### src/rtl/mdu_pkg.sv
// Shared definitions for the multiply/divide sequencer: op codes, ALU controls, FSM states.
package mdu_pkg;

   typedef enum logic [1:0] {
      OP_MULTU = 2'b00,
      OP_MULT  = 2'b01,
      OP_DIVU  = 2'b10,
      OP_DIV   = 2'b11
   } op_e;

   localparam logic [3:0] ALU_AND = 4'b0000;
   localparam logic [3:0] ALU_OR  = 4'b0001;
   localparam logic [3:0] ALU_ADD = 4'b0010;
   localparam logic [3:0] ALU_SUB = 4'b0110;
   localparam logic [3:0] ALU_SLT = 4'b0111;
   localparam logic [3:0] ALU_NOR = 4'b1100;

   localparam int ITER_COUNT = 32;

   typedef enum logic [2:0] {
      ST_IDLE   = 3'd0,
      ST_NEG_A  = 3'd1,
      ST_NEG_B  = 3'd2,
      ST_ITER   = 3'd3,
      ST_NEG_LO = 3'd4,
      ST_NEG_HI = 3'd5,
      ST_DONE   = 3'd6
   } state_e;

   function automatic logic op_is_signed(input logic [1:0] op);
      return (op == OP_MULT) || (op == OP_DIV);
   endfunction

   function automatic logic op_is_div(input logic [1:0] op);
      return (op == OP_DIVU) || (op == OP_DIV);
   endfunction

endpackage

### src/rtl/mdu_seq_if.sv
// Pipeline-side handshake and result bus of the multiply/divide sequencer.
interface mdu_seq_if #(parameter int WIDTH = 32);
   logic             start;
   logic [1:0]       op;
   logic [WIDTH-1:0] a;
   logic [WIDTH-1:0] b;
   logic             abort;
   logic             busy;
   logic             done;
   logic [WIDTH-1:0] hi;
   logic [WIDTH-1:0] lo;

   modport master (output start, op, a, b, abort, input busy, done, hi, lo);
   modport slave  (input start, op, a, b, abort, output busy, done, hi, lo);
endinterface

### src/rtl/mdu_seq_alu.sv
// Shared 32-bit ALU; the sequencer only ever drives ADD and SUB into it.
module mdu_seq_alu
   import mdu_pkg::*;
#(
   parameter int WIDTH = 32
) (
   input  logic [WIDTH-1:0] a,
   input  logic [WIDTH-1:0] b,
   input  logic [3:0]       alu_control,
   output logic [WIDTH-1:0] y,
   output logic             zero
);

   logic [WIDTH-1:0] diff;

   assign diff = a - b;

   always_comb begin
      y = '0;
      case (alu_control)
         ALU_AND: y = a & b;
         ALU_OR:  y = a | b;
         ALU_ADD: y = a + b;
         ALU_SUB: y = diff;
         ALU_SLT: y = {{(WIDTH-1){1'b0}}, ($signed(a) < $signed(b))};
         ALU_NOR: y = ~(a | b);
         default: y = '0;
      endcase
   end

   assign zero = (y == '0);

endmodule

### src/rtl/mdu_seq.sv
// Iterative MULTU/MULT/DIVU/DIV sequencer; every add/sub/negate goes through one shared ALU.
//
//   state   | meaning
//   IDLE    | waiting for start; accept latches a, b, op
//   NEG_A   | signed: a <= |a|, record sign_a
//   NEG_B   | signed: b <= |b|, record sign_b, seed {acc, mq}
//   ITER    | 32 shift-add / restoring-divide steps
//   NEG_LO  | signed: conditional negate of lo
//   NEG_HI  | signed: conditional negate of hi, HI/LO written
//   DONE    | done pulse, back to IDLE
module mdu_seq
   import mdu_pkg::*;
#(
   parameter int WIDTH = 32
) (
   input  logic       clk,
   input  logic       rst_n,
   mdu_seq_if.slave   bus
);

   state_e           state;
   state_e           state_nxt;

   logic [1:0]       op_q;
   logic [WIDTH-1:0] opa, opa_nxt;
   logic [WIDTH-1:0] opb, opb_nxt;
   logic [WIDTH-1:0] acc, acc_nxt;
   logic [WIDTH-1:0] mq, mq_nxt;
   logic [WIDTH-1:0] hi_q, lo_q;
   logic [4:0]       cnt;
   logic             sign_a, sign_b;

   logic             accept;
   logic             last_iter;
   logic             is_div, is_signed;
   logic             hl_we;

   logic [WIDTH-1:0] alu_a, alu_b, alu_y;
   logic [3:0]       alu_ctl;
   logic             alu_zero_unused;

   logic [WIDTH-1:0] sum;
   logic             carry;
   logic [WIDTH-1:0] rem_s;
   logic [WIDTH-1:0] q_s;
   logic [WIDTH-1:0] b_abs;

   mdu_seq_alu #(.WIDTH(WIDTH)) u_alu (
      .a           (alu_a),
      .b           (alu_b),
      .alu_control (alu_ctl),
      .y           (alu_y),
      .zero        (alu_zero_unused)
   );

   assign is_div    = op_is_div(op_q);
   assign is_signed = op_is_signed(op_q);
   assign last_iter = (cnt == 5'(ITER_COUNT - 1));
   assign accept    = (state == ST_IDLE) && bus.start && !bus.abort;

   always_ff @(posedge clk or negedge rst_n) begin
      if (!rst_n) begin
         state <= ST_IDLE;
      end else begin
         state <= state_nxt;
      end
   end

   // abort outranks every transition; reset is handled by the register itself
   always_comb begin
      state_nxt = state;
      if (bus.abort) begin
         state_nxt = ST_IDLE;
      end else begin
         case (state)
            ST_IDLE:   if (bus.start) state_nxt = op_is_signed(bus.op) ? ST_NEG_A : ST_ITER;
            ST_NEG_A:  state_nxt = ST_NEG_B;
            ST_NEG_B:  state_nxt = ST_ITER;
            ST_ITER:   if (last_iter) state_nxt = is_signed ? ST_NEG_LO : ST_DONE;
            ST_NEG_LO: state_nxt = ST_NEG_HI;
            ST_NEG_HI: state_nxt = ST_DONE;
            ST_DONE:   state_nxt = ST_IDLE;
            default:   state_nxt = ST_IDLE;
         endcase
      end
   end

   always_comb begin
      bus.busy = (state != ST_IDLE);
      bus.done = (state == ST_DONE);
      hl_we    = !bus.abort &&
                 (((state == ST_ITER) && last_iter && !is_signed) || (state == ST_NEG_HI));
   end

   always_comb begin
      opa_nxt = opa;
      opb_nxt = opb;
      acc_nxt = acc;
      mq_nxt  = mq;
      alu_a   = '0;
      alu_b   = '0;
      alu_ctl = ALU_ADD;
      sum     = acc;
      carry   = 1'b0;
      rem_s   = '0;
      q_s     = '0;
      b_abs   = opb;
      case (state)
         ST_IDLE: begin
            if (accept) begin
               opa_nxt = bus.a;
               opb_nxt = bus.b;
               acc_nxt = '0;
               mq_nxt  = op_is_div(bus.op) ? bus.a : bus.b;
            end
         end
         ST_NEG_A: begin
            alu_b   = opa;
            alu_ctl = ALU_SUB;
            if (opa[WIDTH-1]) opa_nxt = alu_y;
         end
         ST_NEG_B: begin
            alu_b   = opb;
            alu_ctl = ALU_SUB;
            b_abs   = opb[WIDTH-1] ? alu_y : opb;
            opb_nxt = b_abs;
            acc_nxt = '0;
            mq_nxt  = is_div ? opa : b_abs;
         end
         ST_ITER: begin
            if (!is_div) begin
               alu_a   = acc;
               alu_b   = opa;
               alu_ctl = ALU_ADD;
               if (mq[0]) begin
                  sum   = alu_y;
                  carry = (alu_y < acc);
               end
               acc_nxt = {carry, sum[WIDTH-1:1]};
               mq_nxt  = {sum[0], mq[WIDTH-1:1]};
            end else begin
               rem_s   = {acc[WIDTH-2:0], mq[WIDTH-1]};
               q_s     = {mq[WIDTH-2:0], 1'b0};
               alu_a   = rem_s;
               alu_b   = opb;
               alu_ctl = ALU_SUB;
               // acc[MSB] is the 33rd remainder bit shifted out; when set rem > d always
               if (acc[WIDTH-1] || (rem_s >= opb)) begin
                  acc_nxt = alu_y;
                  mq_nxt  = {q_s[WIDTH-1:1], 1'b1};
               end else begin
                  acc_nxt = rem_s;
                  mq_nxt  = q_s;
               end
            end
         end
         ST_NEG_LO: begin
            alu_b   = mq;
            alu_ctl = ALU_SUB;
            if (sign_a ^ sign_b) mq_nxt = alu_y;
         end
         ST_NEG_HI: begin
            if (!is_div) begin
               alu_a   = ~acc;
               alu_b   = {{(WIDTH-1){1'b0}}, (mq == '0)};
               alu_ctl = ALU_ADD;
               if (sign_a ^ sign_b) acc_nxt = alu_y;
            end else begin
               alu_b   = acc;
               alu_ctl = ALU_SUB;
               if (sign_a) acc_nxt = alu_y;
            end
         end
         default: ;
      endcase
   end

   always_ff @(posedge clk or negedge rst_n) begin
      if (!rst_n) begin
         op_q   <= OP_MULTU;
         opa    <= '0;
         opb    <= '0;
         acc    <= '0;
         mq     <= '0;
         sign_a <= 1'b0;
         sign_b <= 1'b0;
         cnt    <= '0;
         hi_q   <= '0;
         lo_q   <= '0;
      end else if (!bus.abort) begin
         opa <= opa_nxt;
         opb <= opb_nxt;
         acc <= acc_nxt;
         mq  <= mq_nxt;
         if (accept) op_q <= bus.op;
         if (state == ST_NEG_A) sign_a <= opa[WIDTH-1];
         if (state == ST_NEG_B) sign_b <= opb[WIDTH-1];
         cnt <= (state == ST_ITER) ? cnt + 5'd1 : 5'd0;
         if (hl_we) begin
            hi_q <= acc_nxt;
            lo_q <= mq_nxt;
         end
      end else begin
         cnt <= '0;
      end
   end

   assign bus.hi = hi_q;
   assign bus.lo = lo_q;

endmodule

### src/flat_wrapper.sv
// flat-port wrapper written by rule: the top's interface ports become plain ports
module mdu_seq_flat import mdu_pkg::*;
#(
   parameter int WIDTH = 32
)
  (clk, rst_n, bus_start, bus_op, bus_a, bus_b, bus_abort, bus_busy, bus_done, bus_hi, bus_lo);
  mdu_seq_if #(.WIDTH(WIDTH)) bus_i ();
  input  logic clk;
  input  logic rst_n;
  input wire logic [$bits(bus_i.start)-1:0] bus_start;
  input wire logic [$bits(bus_i.op)-1:0] bus_op;
  input wire logic [$bits(bus_i.a)-1:0] bus_a;
  input wire logic [$bits(bus_i.b)-1:0] bus_b;
  input wire logic [$bits(bus_i.abort)-1:0] bus_abort;
  output wire logic [$bits(bus_i.busy)-1:0] bus_busy;
  output wire logic [$bits(bus_i.done)-1:0] bus_done;
  output wire logic [$bits(bus_i.hi)-1:0] bus_hi;
  output wire logic [$bits(bus_i.lo)-1:0] bus_lo;
  assign bus_i.start = bus_start;
  assign bus_i.op = bus_op;
  assign bus_i.a = bus_a;
  assign bus_i.b = bus_b;
  assign bus_i.abort = bus_abort;
  assign bus_busy = bus_i.busy;
  assign bus_done = bus_i.done;
  assign bus_hi = bus_i.hi;
  assign bus_lo = bus_i.lo;
  mdu_seq #(.WIDTH(WIDTH)) u_core (.clk(clk), .rst_n(rst_n), .bus(bus_i));
endmodule
### config.mk
export PLATFORM = ihp-sg13g2
export DESIGN_NAME = mdu_seq_flat
export DESIGN_NICKNAME = d
export VERILOG_FILES = /design/src/rtl/mdu_pkg.sv /design/src/rtl/mdu_seq_if.sv /design/src/rtl/mdu_seq_alu.sv /design/src/rtl/mdu_seq.sv /design/src/flat_wrapper.sv
export SDC_FILE = /design/constraint.sdc
export NUM_CORES = 1
export LEC_CHECK = 0
export ABC_AREA = 1
export BUFFER_PORTS_ARGS = -buffer_cell sg13g2_buf_2
export CAP_MARGIN = 10
export CORE_AREA = 30 30 254 368
export DETAILED_ROUTE_END_ITERATION = 12
export DIE_AREA = 0 0 284 398
export GPL_TIMING_DRIVEN = 0
export PLACE_DENSITY = 0.71
export SYNTH_ARGS = -nofsm -noshare
export SYNTH_HDL_FRONTEND = slang
export SYNTH_SLANG_ARGS = --single-unit
export TNS_END_PERCENT = 50
### constraint.sdc
create_clock -name clk -period 12.5 [get_ports clk]
set_clock_uncertainty 0.15 [all_clocks]
set_input_delay 1.25 -clock clk [delete_from_list [all_inputs] [get_ports clk]]
set_output_delay 1.25 -clock clk [all_outputs]
set_load 0.05 [all_outputs]
# After elaboration in Yosys (flattened, before gate mapping)
# Cells that the tools add are included.
# word_totals
register_bits,204
input_bits,70
output_inout_bits,66
word_cells,114
# op_classes
n_addsub,3
magnitude_cmp,3
n_eq_ne,22
mux,39
bitwise_logic,6
reduce_logical,29
# ops
cell,count
32-bit 2-to-1 mux,20
32-bit case mux with 4 select lines,2
32-bit case mux with 2 select lines,3
32-bit case mux with 6 select lines,1
32-bit case mux with 5 select lines,1
32-bit < comparator,2
32-bit inverter,2
32-bit adder,1
32-bit AND,1
32-bit greater-or-equal comparator,1
32-bit logical NOT,1
32-bit bitwise OR,1
32-bit subtractor,1
3-bit case mux with 6 select lines,1
3-bit 2-to-1 mux,4
5-bit 2-to-1 mux,2
2-bit AND reduction,5
3-bit equality test (second input constant),3
2-bit equality test (second input constant),4
4-bit by 3-bit equality test with 1-bit output (second input constant),2
4-bit case mux with 2 select lines,1
3-bit by 2-bit equality test with 1-bit output (second input constant),2
1-bit logical OR,6
3-bit AND reduction,2
other kinds (23),33

# Logic depth before layout (Yosys ltp)
# Gate-level depths: netlist of run 1.
# depth
word_depth,11
ltp_mapped,56
ltp_nobuf,55

# Hierarchy
# A second synthesis of run 1 with hierarchy kept.
# unflattened
cells_unflattened,3154
hier_area_um2,36917.6
# by_module_without_submodules
module,n_inst,cells_per_inst,area_per_inst_um2
mdu_seq,1,2477,31034.0
mdu_seq_alu,1,677,5883.6

# Worst setup path after synthesis of run 1
# No wires, ideal clock.
# synth_path
kind,register to register
from,register u_core.op_q[1]
to,register u_core.acc[31]
setup_ns,0.118
t_arrival_ns,3.738
t_required_ns,12.232
path_slack_ns,8.494
path_stages_with_launch,44
period_less_slack_ns,4.006
path_cell_list,dfrbpq_1 > buf_16 > buf_16 > nand2_2 > nand2_2 > buf_8 > nor2_1 > nor4_2 > nand3_1 > nor2_2 > nand3_1 > nand2b_2 > nor2b_2 > nand4_1 > nand2b_1 > nor2b_2 > nand3_1 > nand2b_1 > (+8 left out) > nor2b_2 > a21oi_2 > a21oi_2 > xor2_1 > nand2b_1 > nand2_2 > nor2_2 > nand3_1 > nand2_1 > nand2b_2 > nand2_2 > inv_8 > o21ai_1 > nand2_2 > a21oi_2 > nand2_2 > nand2_1 > nand2_2
# synth_between
elab_chain_cells,11
word_cells_on_any_way,32
classes_between,add/sub: 2; order compare: 2; eq/ne: 7; mux: 16; bitwise: 3; reduce/logical: 2
# synth_rtl
item,line,source
from (decl),mdu_seq.sv:24,logic [1:0] op_q;
from (signal assigned),mdu_seq.sv:195,if (accept) op_q <= bus.op;
2-bit equality test,mdu_pkg.sv:35,return (op == OP_DIVU) || (op == OP_DIV);
1-bit logical OR (*),mdu_pkg.sv:35,
branches (longest 8 deep; another with 32-bit subtractor),-,
32-bit case mux with 4 select lines (*),mdu_seq.sv:108,case (state)
to (signal assigned),mdu_seq.sv:193,acc <= acc_nxt;
to (decl),mdu_seq.sv:27,"logic [WIDTH-1:0] acc, acc_nxt;"
# Every way passes the cells marked *.
# A chain may end at the register's enable or synchronous reset.

# Worst setup path in the final report of run 1
# layout_path
from,register u_core.state[1]
to,register u_core.mq[30]
# layout_between
elab_chain_cells,8
word_cells_on_any_way,30
classes_between,add/sub: 2; eq/ne: 10; mux: 9; bitwise: 3; reduce/logical: 6
# layout_rtl
item,line,source
from (decl),mdu_seq.sv:21,state_e state;
from (signal assigned),mdu_seq.sv:65,state <= state_nxt;
branches (longest 7 deep; another with 32-bit subtractor),-,
32-bit case mux with 4 select lines (*),mdu_seq.sv:108,
to (signal assigned),mdu_seq.sv:194,mq <= mq_nxt;
to (decl),mdu_seq.sv:28,"logic [WIDTH-1:0] mq, mq_nxt;"
# Marks and branches as above.

==> flow_metrics.py, run 1 <==
metrics = {
    "pwr": {
        "power_mw": 5.772,
        "leakagePower_nw": 2539,
        "vdd.ir_drop.worst_mv": 3.916,
        "power_density_nw_per_um2": 152.8,
    },
    "grt": {
        "antenna_found_initial": 0,
        "grt_overflow_total": 0,
        "grt_max_degree": 9,
        "grt_pass1_wl_um": 187600,
        "grtUsageTotal_pct": 15.34,
        "first_global_vias": 21760,
    },
    "routing": {
        "wl_metal2_um": 50520,
        "totalWireLength_um": 136900,
        "drc_errors": 0,
        "vias": 24250,
        "via_per_inst": 7.644,
        "dr.first_iter.drc_count": 3311,
        "wl_per_cell_um": 43.15,
        "wl_metal4_um": 33480,
        "dr.pass1.iters": 5,
        "dr_wl_metal3_um": 49990,
        "antenna_left": 0,
    },
    "die": {
        "core_area_um2": 75250,
        "dieArea_um2": 113000,
        "die_h_um": 398,
        "taps": 0,
        "start_util_pct": 44.45,
        "ios": 136,
        "fp.dieW_um": 284,
        "fp-row-count": 89,
    },
    "clocking": {
        "clk-insertion-delay-late_ps": 270,
        "cts_buffer_depth": 3,
        "cts_buffers": 31,
        "tritoncts": "built",
        "clk_pin_slew_ps": 30,
        "cts-resized-gates": 0,
        "htreeDepth": 2,
        "clock_sinks": 204,
        "cts_setup_buffers": 0,
        "cts-root-buf": "buf_16",
        "cts_hold_buf": 0,
    },
    "outcome": {
        "status": "completed",
    },
    "synth": {
        "syn_area_um2": 33450,
        "yosys.area.top_type": "dfrbpq_1",
        "netlist_instances": 2786,
        "synth.yosys.seq_area_share_pct": 29.88,
        "syn_nets": 2856,
        "synth.area.top_cells": "dfrbpq_1, o21ai_1, nand2_1",
        "ys.flop_type": "dfrbpq_1",
        "synth_common_cells": "nand2_1, o21ai_1, a21oi_1, nor2_1, inv_1",
        "synth.most_common_cell": "nand2_1",
        "synth_top_area_share_pct": 29.88,
        "synthDistinctLibCells": 39,
        "ys_warn_count": 1,
        "syn_area_per_cell_um2": 12.01,
        "ys_ff_latch": 204,
    },
    "sta": {
        "setup_viol": 0,
        "slew_headroom_pct": 73.48,
        "drv_slew": 0,
        "final.setup.tns_ps": 0,
        "rsz0062_at_grt": "no",
        "fin_crit_ps": 5960,
        "worst_pin_slew_ps": 665.1,
        "timing.final.hold_violations": 0,
        "max_freq_mhz": 167.8,
        "period_share_pct": 47.68,
        "fanout_violations": 0,
        "holdWs_ps": 126.5,
    },
    "critical_path": {
        "cp_slowest_stage_delay_ps": 530,
        "crit_fanout": 8,
        "crit_path_top_delay_cell": "nor4_1",
        "critPathLaunchType": "flop",
        "rr_startpoint": "u_core.state[1]",
        "path_delay_family": "simple AND/OR/NAND/NOR gates",
        "path_class": "reg -> reg",
        "arrival_ps": 5950,
        "cp_common_cell": "nand2_2",
        "worstPathRequired_ps": 12490,
        "path_buf_inv": 8,
        "end_kind": "flop",
        "crit_start": "u_core.state[1]",
    },
    "placed_design": {
        "dp_hpwl_um": 114400,
        "gp_congestion": 0.6536,
        "portBuffers": 134,
    },
    "min_path": {
        "min_from": "u_core.cnt[0]",
        "min_path_type": "reg -> reg",
    },
    "final_layout": {
        "final_core_util_pct": 50.19,
        "fillers": 4596,
        "diodes": 0,
        "drive_above_1_share_pct": 11.38,
        "nNetsFinal": 3242,
        "area_delta_synth_final_pct": 12.89,
    },
    "run": {
        "drv_cap": 0,
    },
}
cells by family (layout without fill, tap and decap cells):
kind of cell / Yosys count / in the layout / share of synthesized area (%)
buf+inv: 499 / 886 / 12.95
xor+xnor: 49 / 49 / 2.126
simple gates: 1052 / 1052 / 25.76
mux: 61 / 61 / 3.309
flops: 204 / 204 / 29.88
compound gates: 921 / 921 / 25.98
layer usage:
| layer | part of all wire [%] | GRT usage [%] |
|---|---|---|
| Metal4 | 24 | 9.202 |
| Metal3 | 37 | 20.22 |
| Metal2 | 37 | 33.79 |
| Metal5 | 2.1 | 0.4583 |
registers in the layout, indices dropped and copies added (netlist names):
| register | flops |
|---|---|
| u_core.mq | 32 |
| u_core.op_q | 2 |
| u_core.acc | 32 |
| u_core.sign_a | 1 |
| u_core.state | 3 |
| u_core.opb | 32 |
| u_core.sign_b | 1 |
| u_core.bus.hi | 32 |
| u_core.bus.lo | 32 |
| u_core.cnt | 5 |
| u_core.opa | 32 |
placed cells by master, fill, tap and decap left out, drive strengths merged, types with 18 or more instances in the layout:
cell type / synthesis / layout
nand3b: 18 / 18
inv: 275 / 276
dfrbpq: 204 / 204
nor2b: 19 / 19
a22oi: 126 / 126
nor4: 30 / 30
nor2: 296 / 296
nand3: 82 / 82
nand2: 517 / 517
o21ai: 438 / 438
a21oi: 338 / 338
xnor2: 35 / 35
nand2b: 44 / 44
mux2: 61 / 61
buf: 223 / 609
stage by stage:
step	cell area (um^2)	worst slack, ps	std cells
global route	37760	6204	3173
global placement	34670	7351	2920
floorplan	33450	8494	2786
detailed placement	36260	6768	3139
CTS	37760	6736	3173
finish	37760	6540	3173
final timing paths:
check                                  to  slack (ps)  depth (start not counted)
max                         u_core.mq[30]        6540                         43
min                         u_core.cnt[0]         130                          1
max reg2reg                 u_core.mq[30]        6540                         43
min reg2reg                 u_core.cnt[0]         130                          1
max in group asynchronous   u_core.acc[0]        9780                          6
min in group asynchronous  u_core.opa[22]        1380                          2
power breakdown:
group          internal, mW  total (mW)  switching (mW)
clock network         0.385       0.612           0.225
registers              1.30        1.41           0.110
logic                  1.06        3.75            2.70
total                  2.74        5.77            3.03
cell type report:
cell class                      count  area, um^2  share of cell area, %
Inverter                          275        1673                  4.430
Buffer                            224        2660                  7.043
Sequential cell                   204        9994                  26.46
Clock inverter                      1       10.89                0.02883
Timing Repair Buffer              353        2805                  7.428
Clock buffer                       33        1497                  3.964
Multi-Input combinational cell   2083       19130                  50.64
Note: power is estimated with default switching activity, not from simulation.
==> inputs of run 2 (changes only) <==
Settings changed: ABC_AREA 1 to 0, CORE_AREA 30 30 254 368 to 30 30 266 387, DIE_AREA 0 0 284 398 to 0 0 296 417, PLACE_DENSITY 0.71 to 0.73.
Clock period 12.5 ns to 5.2 ns, I/O delays scaled along.
==> flow_metrics.py, run 2 <==
metrics = {
    "outcome": {
        "status": "completed",
    },
    "placed_design": {
        "dp_hpwl_um": 116600,
        "gp_congestion": 0.6147,
        "portBuffers": 132,
        "place_area_um2": 40390,
    },
    "synth": {
        "ys_warn_count": 1,
        "synthMuxAreaShare_pct": 7.604,
        "synth.most_common_cell": "nand2_1",
        "syn_area_um2": 37230,
        "synth.yosys.seq_area_share_pct": 26.85,
        "synthDistinctLibCells": 36,
        "synth_comb_area_leader": "simple AND/OR/NAND/NOR gates",
        "synth_top_area_share_pct": 26.85,
        "synth_simple_gate_area_share_pct": 27.83,
        "syn_nets": 3064,
        "ys.flop_type": "dfrbpq_1",
        "yosys.area.top_type": "dfrbpq_1",
        "synthXorXnorAreaFrac_pct": 3.665,
        "synth_common_cells": "nand2_1, buf_1, o21ai_1, nor2_1, a21oi_1",
        "netlist_instances": 2994,
        "synth_compound_area_share_pct": 22.63,
        "syn_area_per_cell_um2": 12.44,
        "synth.area.top_cells": "dfrbpq_1, mux2_1, o21ai_1",
        "ys_ff_latch": 204,
    },
    "die": {
        "fp.dieW_um": 296,
        "ios": 136,
        "taps": 0,
        "core_area_um2": 83740,
        "start_util_pct": 44.46,
        "dieArea_um2": 123400,
        "fp-row-count": 94,
        "die_h_um": 417,
    },
    "clocking": {
        "tritoncts": "built",
        "clk_pin_slew_ps": 30,
        "cts_buffer_depth": 3,
        "clock_sinks": 204,
        "cts_buffers": 31,
        "cts-root-buf": "buf_16",
        "cts_hold_buf": 0,
        "htreeDepth": 2,
        "clk-insertion-delay-late_ps": 270,
    },
    "pwr": {
        "power_density_nw_per_um2": 212.4,
        "vdd.ir_drop.worst_mv": 5.063,
        "power_mw": 9.044,
        "leakagePower_nw": 2769,
    },
    "final_layout": {
        "register_area_um2": 9994,
        "final_common_cell": "buf_1",
        "drive_above_1_share_pct": 10.38,
        "stdcell_area_um2": 42590,
        "multi_input_area_um2": 23060,
        "diodes": 0,
        "layout_common_cells": "buf_1, nand2_1, o21ai_1",
        "area_delta_synth_final_pct": 14.38,
        "final_core_util_pct": 50.85,
        "fillers": 5129,
        "nNetsFinal": 3537,
    },
    "sta": {
        "period_share_pct": 98.88,
        "fin_crit_ps": 5142,
        "worst_pin_slew_ps": 765.0,
        "setup_viol": 0,
        "fanout_violations": 0,
        "slew_headroom_pct": 69.49,
        "timing.final.hold_violations": 0,
        "max_freq_mhz": 194.5,
        "holdWs_ps": 127.6,
        "drv_slew": 0,
    },
    "grt": {
        "first_global_vias": 23160,
        "antenna_found_initial": 0,
        "grt_overflow_total": 0,
        "grt_pass1_wl_um": 193200,
        "grtUsageTotal_pct": 14.19,
        "grt_max_degree": 9,
    },
    "min_path": {
        "min_path_type": "reg -> reg",
    },
    "critical_path": {
        "end_kind": "flop",
        "worstPathRequired_ps": 5160,
        "crit_fanout": 8,
        "critPathLaunchType": "flop",
        "path_class": "reg -> reg",
        "arrival_ps": 5100,
    },
    "routing": {
        "wl_per_cell_um": 40.25,
        "antenna_left": 0,
        "drc_errors": 0,
        "dr.pass1.iters": 5,
        "via_per_inst": 7.554,
        "totalWireLength_um": 139600,
        "vias": 26200,
        "dr.first_iter.drc_count": 2902,
    },
    "run": {
        "drv_cap": 0,
    },
}
==> run 2: cell types whose count changed in the layout (fill, tap and decap cells not counted), moves of 38 or more <==
cell,delta
nand2_1,-93
a221oi_1,+104
nor3_1,+48
buf_4,+48
xnor2_1,+40
nand2_2,-57
nand3_1,+38
mux2_1,+95
a21oi_1,-122
buf_1,+197
o21ai_1,-129
and2_1,+57
inv_1,-150
buf_2,+86
==> run 2: final cells by class <==
cell class	instances	share of cell area, %
clock inverters	1	0.02556
clock buffers	33	3.515
flip-flops and latches	204	23.47
repair buffers	441	8.743
multi-input cells	2256	54.14
inverters	91	1.172
plain buffers	442	8.939
==> run 2: cell families (layout without fill, tap and decap cells) <==
logic type / Yosys count / after routing
flip-flops: 204 / 204
buffers and inverters: 534 / 1008
AO/OA/AOI/OAI: 819 / 819
AND/OR/NAND/NOR: 1187 / 1187
multiplexers: 156 / 156
XOR/XNOR: 94 / 94
==> run 2: power by group <==
part | total, mW | switching, mW | internal [mW]
sequential | 2.66 | 0.110 | 2.55
clock | 1.46 | 0.535 | 0.925
combinational | 4.92 | 3.14 | 1.78
total | 9.04 | 3.78 | 5.26
==> run 2: repair_timing <==
| item | CTS | global route |
|---|---|---|
| setup buffers | 19 | 20 |
| gates resized for setup | 48 | 44 |
| setup endpoints to repair | 157 | 65 |
| pin swaps | 15 | 30 |
==> run 2: metal layers <==
layer	part of all wire (%)	vias up	GRT usage, %	wire length (um)
Metal5	0.31	-	0	427
Metal4	24	150	7.917	33690
Metal3	36	2407	17.66	49910
Metal2	40	12060	33.92	55580
Metal1	-	11580	-	-
==> run 2: worst paths after layout <==
kind	startpoint	to	slack, ps	cells past startpoint
setup / recovery	u_core.op_q[1]	u_core.mq[1]	60	23
hold / removal	u_core.bus.hi[10]	u_core.bus.hi[10]	130	2
setup reg to reg	u_core.op_q[1]	u_core.mq[1]	60	23
hold reg to reg	u_core.bus.hi[10]	u_core.bus.hi[10]	130	2
max in group asynchronous	rst_n	u_core.acc[22]	3380	5
min in group asynchronous	rst_n	u_core.bus.hi[6]	750	3
==> run 2: critical path: stages, from the launching register on <==
cell and delay, ps:
dfrbpq_1 210, buf_16 90, buf_4 110, buf_2 120, buf_2 120, buf_1 200, buf_2 170, buf_1 200
buf_2 180, buf_1 230, buf_1 150, buf_1 130, buf_1 210, buf_1 200, buf_2 240, buf_1 190
buf_2 220, buf_1 170, buf_2 230, buf_1 210, buf_1 300, o21ai_1 150, a221oi_1 630, a21oi_1 180
==> run 2: per-stage QoR <==
| stage | setup TNS (ps) | cells | setup WS [ps] |
|---|---|---|---|
| after global placement | 0 | 3126 | 331.2 |
| after CTS | 0 | 3449 | 1.513 |
| after detailed placement | -91030 | 3396 | -1726 |
| final | 0 | 3468 | 58.27 |
| after floorplan | 0 | 2994 | 1593 |
| after global routing | -69.93 | 3468 | -41.09 |
==> inputs of run 3 (changes only) <==
Settings changed: ABC_AREA 0 to 1, CORE_AREA 30 30 266 387 to 30 30 254 368, DIE_AREA 0 0 296 417 to 0 0 284 398, PLACE_DENSITY 0.73 to 0.74, SKIP_CTS_REPAIR_TIMING set to 1.
==> flow_metrics.py, run 3 (same netlist as run 1, synthesis figures left out) <==
metrics = {
    "outcome": {
        "status": "finished, violations left",
        "violations": "setup timing",
    },
    "grt": {
        "grt_pass1_wl_um": 186700,
        "antenna_found_initial": 0,
        "grt_overflow_total": 0,
        "gr-usage-metal2_pct": 32.84,
        "metal4_usage_pct": 9.908,
        "metal3_usage_pct": 19.98,
        "grt_max_degree": 9,
        "globalRoute.busiestLayer": "Metal2",
        "first_global_vias": 21820,
        "grtUsageTotal_pct": 15.22,
    },
    "sta": {
        "max_freq_mhz": 189.3,
        "rsz0062_at_grt": "yes",
        "timing.final.hold_violations": 0,
        "fanout_violations": 0,
        "period_share_pct": 101.6,
        "fin_crit_ps": 5283,
        "setup_viol": 16,
        "slew_headroom_pct": 77.46,
        "worst_pin_slew_ps": 565.3,
        "holdWs_ps": 126.6,
        "drv_slew": 0,
        "fin_ws_ps": -82.64,
    },
    "pwr": {
        "combPwrFrac_pct": 66.1,
        "p_int_mw": 6.860,
        "vdd.ir_drop.worst_mv": 7.454,
        "seqPwrFrac_pct": 23.7,
        "power.switching_mw": 7.420,
        "power_mw": 14.28,
        "leakagePower_nw": 2485,
        "power_density_nw_per_um2": 368.2,
        "switching_share_pct": 51.95,
        "clock_power_share_pct": 10.2,
    },
    "placed_design": {
        "dp_hpwl_um": 113900,
        "gp_congestion": 0.6647,
        "portBuffers": 134,
        "dp_worst_setup_slack_ps": -435.1,
    },
    "die": {
        "start_util_pct": 44.45,
        "core_area_um2": 75250,
        "die_h_um": 398,
        "fp.dieW_um": 284,
        "dieArea_um2": 113000,
        "taps": 0,
        "fp-row-count": 89,
        "ios": 136,
    },
    "routing": {
        "antenna_left": 0,
        "dr.pass1.iters": 6,
        "drc_errors": 0,
        "vias": 24850,
        "via_per_inst": 7.643,
        "wl_per_cell_um": 42.29,
        "totalWireLength_um": 137500,
        "dr.first_iter.drc_count": 3614,
    },
    "clocking": {
        "htreeDepth": 2,
        "cts_buffer_depth": 3,
        "cts_buffers": 31,
        "cts-root-buf": "buf_16",
        "clock_sinks": 204,
        "clk-insertion-delay-late_ps": 260,
        "tritoncts": "built",
        "clk_pin_slew_ps": 30,
    },
    "critical_path": {
        "worstPathRequired_ps": 5170,
        "cp_common_cell": "nand2_2",
        "arrival_ps": 5260,
        "end_kind": "flop",
        "crit_fanout": 8,
        "critPathLaunchType": "flop",
        "cp_slowest_stage_delay_ps": 230,
        "crit_path_top_delay_cell": "nand4_1",
        "path_class": "reg -> reg",
    },
    "min_path": {
        "min_path_type": "reg -> reg",
    },
    "final_layout": {
        "final_common_cell": "nand2_1",
        "nNetsFinal": 3320,
        "drive_above_1_share_pct": 13.53,
        "area_delta_synth_final_pct": 15.97,
        "layout_common_cells": "nand2_1, o21ai_1, buf_1",
        "diodes": 0,
        "fillers": 4557,
    },
    "run": {
        "drv_cap": 0,
    },
}
-- run 3: changes by cell type in the layout (fill, tap and decap cells not counted), sizes merged, moves of 38 or more --
cell	delta
a21oi	+123
a221oi	-104
and2	-57
buf	-229
inv	+184
mux2	-95
nand2	+150
nand3	-38
nor2	+47
nor3	-53
o21ai	+129
xnor2	-40
-- run 3: worst max-delay path: cells and delay by family, from the launching register on --
family / cells / cell delay, ps
AO/OA/AOI/OAI: 4 / 420
XOR/XNOR: 2 / 280
buffers and inverters: 6 / 480
flip-flops: 1 / 200
AND/OR/NAND/NOR: 33 / 3620
-- run 3: area by class of cell --
| cell class | instances | area (um^2) | share of cell area, % |
|---|---|---|---|
| multi-input combinational | 2083 | 19290 | 49.74 |
| sequential | 204 | 10000 | 25.78 |
| timing repair buffer | 434 | 3692 | 9.518 |
| buffer | 221 | 2613 | 6.735 |
| inverter | 275 | 1686 | 4.345 |
| clock buffer | 33 | 1497 | 3.859 |
| clock inverter | 1 | 10.89 | 0.02806 |
-- run 3: path summary, 6_finish.rpt --
path / start / end / slack [ps] / depth (start not counted)
setup / recovery: u_core.op_q[1] / u_core.acc[30] / -80 / 45
hold / removal: u_core.cnt[0] / u_core.cnt[0] / 130 / 1
setup reg to reg: u_core.op_q[1] / u_core.acc[30] / -80 / 45
hold reg to reg: u_core.cnt[0] / u_core.cnt[0] / 130 / 1
max in group asynchronous: rst_n / u_core.bus.lo[1] / 3260 / 6
min in group asynchronous: rst_n / u_core.acc[3] / 750 / 3
-- run 3: power by group through the flow --
stage	logic [mW]	clock network, mW	registers (mW)
after detailed placement	8.53	0	3.39
after global routing	9.81	1.50	3.43
after global placement	7.93	0	3.39
final	9.44	1.46	3.39
after floorplan	5.02	0	3.71
after CTS	8.57	1.44	3.37
-- run 3: metrics by stage --
step,TNS [ps],utilization [%],cell area (um^2),instances
4_1_cts,-14690,50.20,37770,3174
3_3_place_gp,0,46.07,34670,2920
2_1_floorplan,0,-,33450,2786
6_report,-814.2,51.55,38790,3251
5_1_grt,-4765,51.55,38790,3251
3_5_place_dp,-13830,48.19,36260,3140
-- run 3: metal layers --
metal	up-vias	wire length (um)	share of wire (%)
Metal4	470	36160	26
Metal3	2899	49010	36
Metal2	11040	48660	35
Metal1	10440	-	-
Metal5	-	3636	2.6
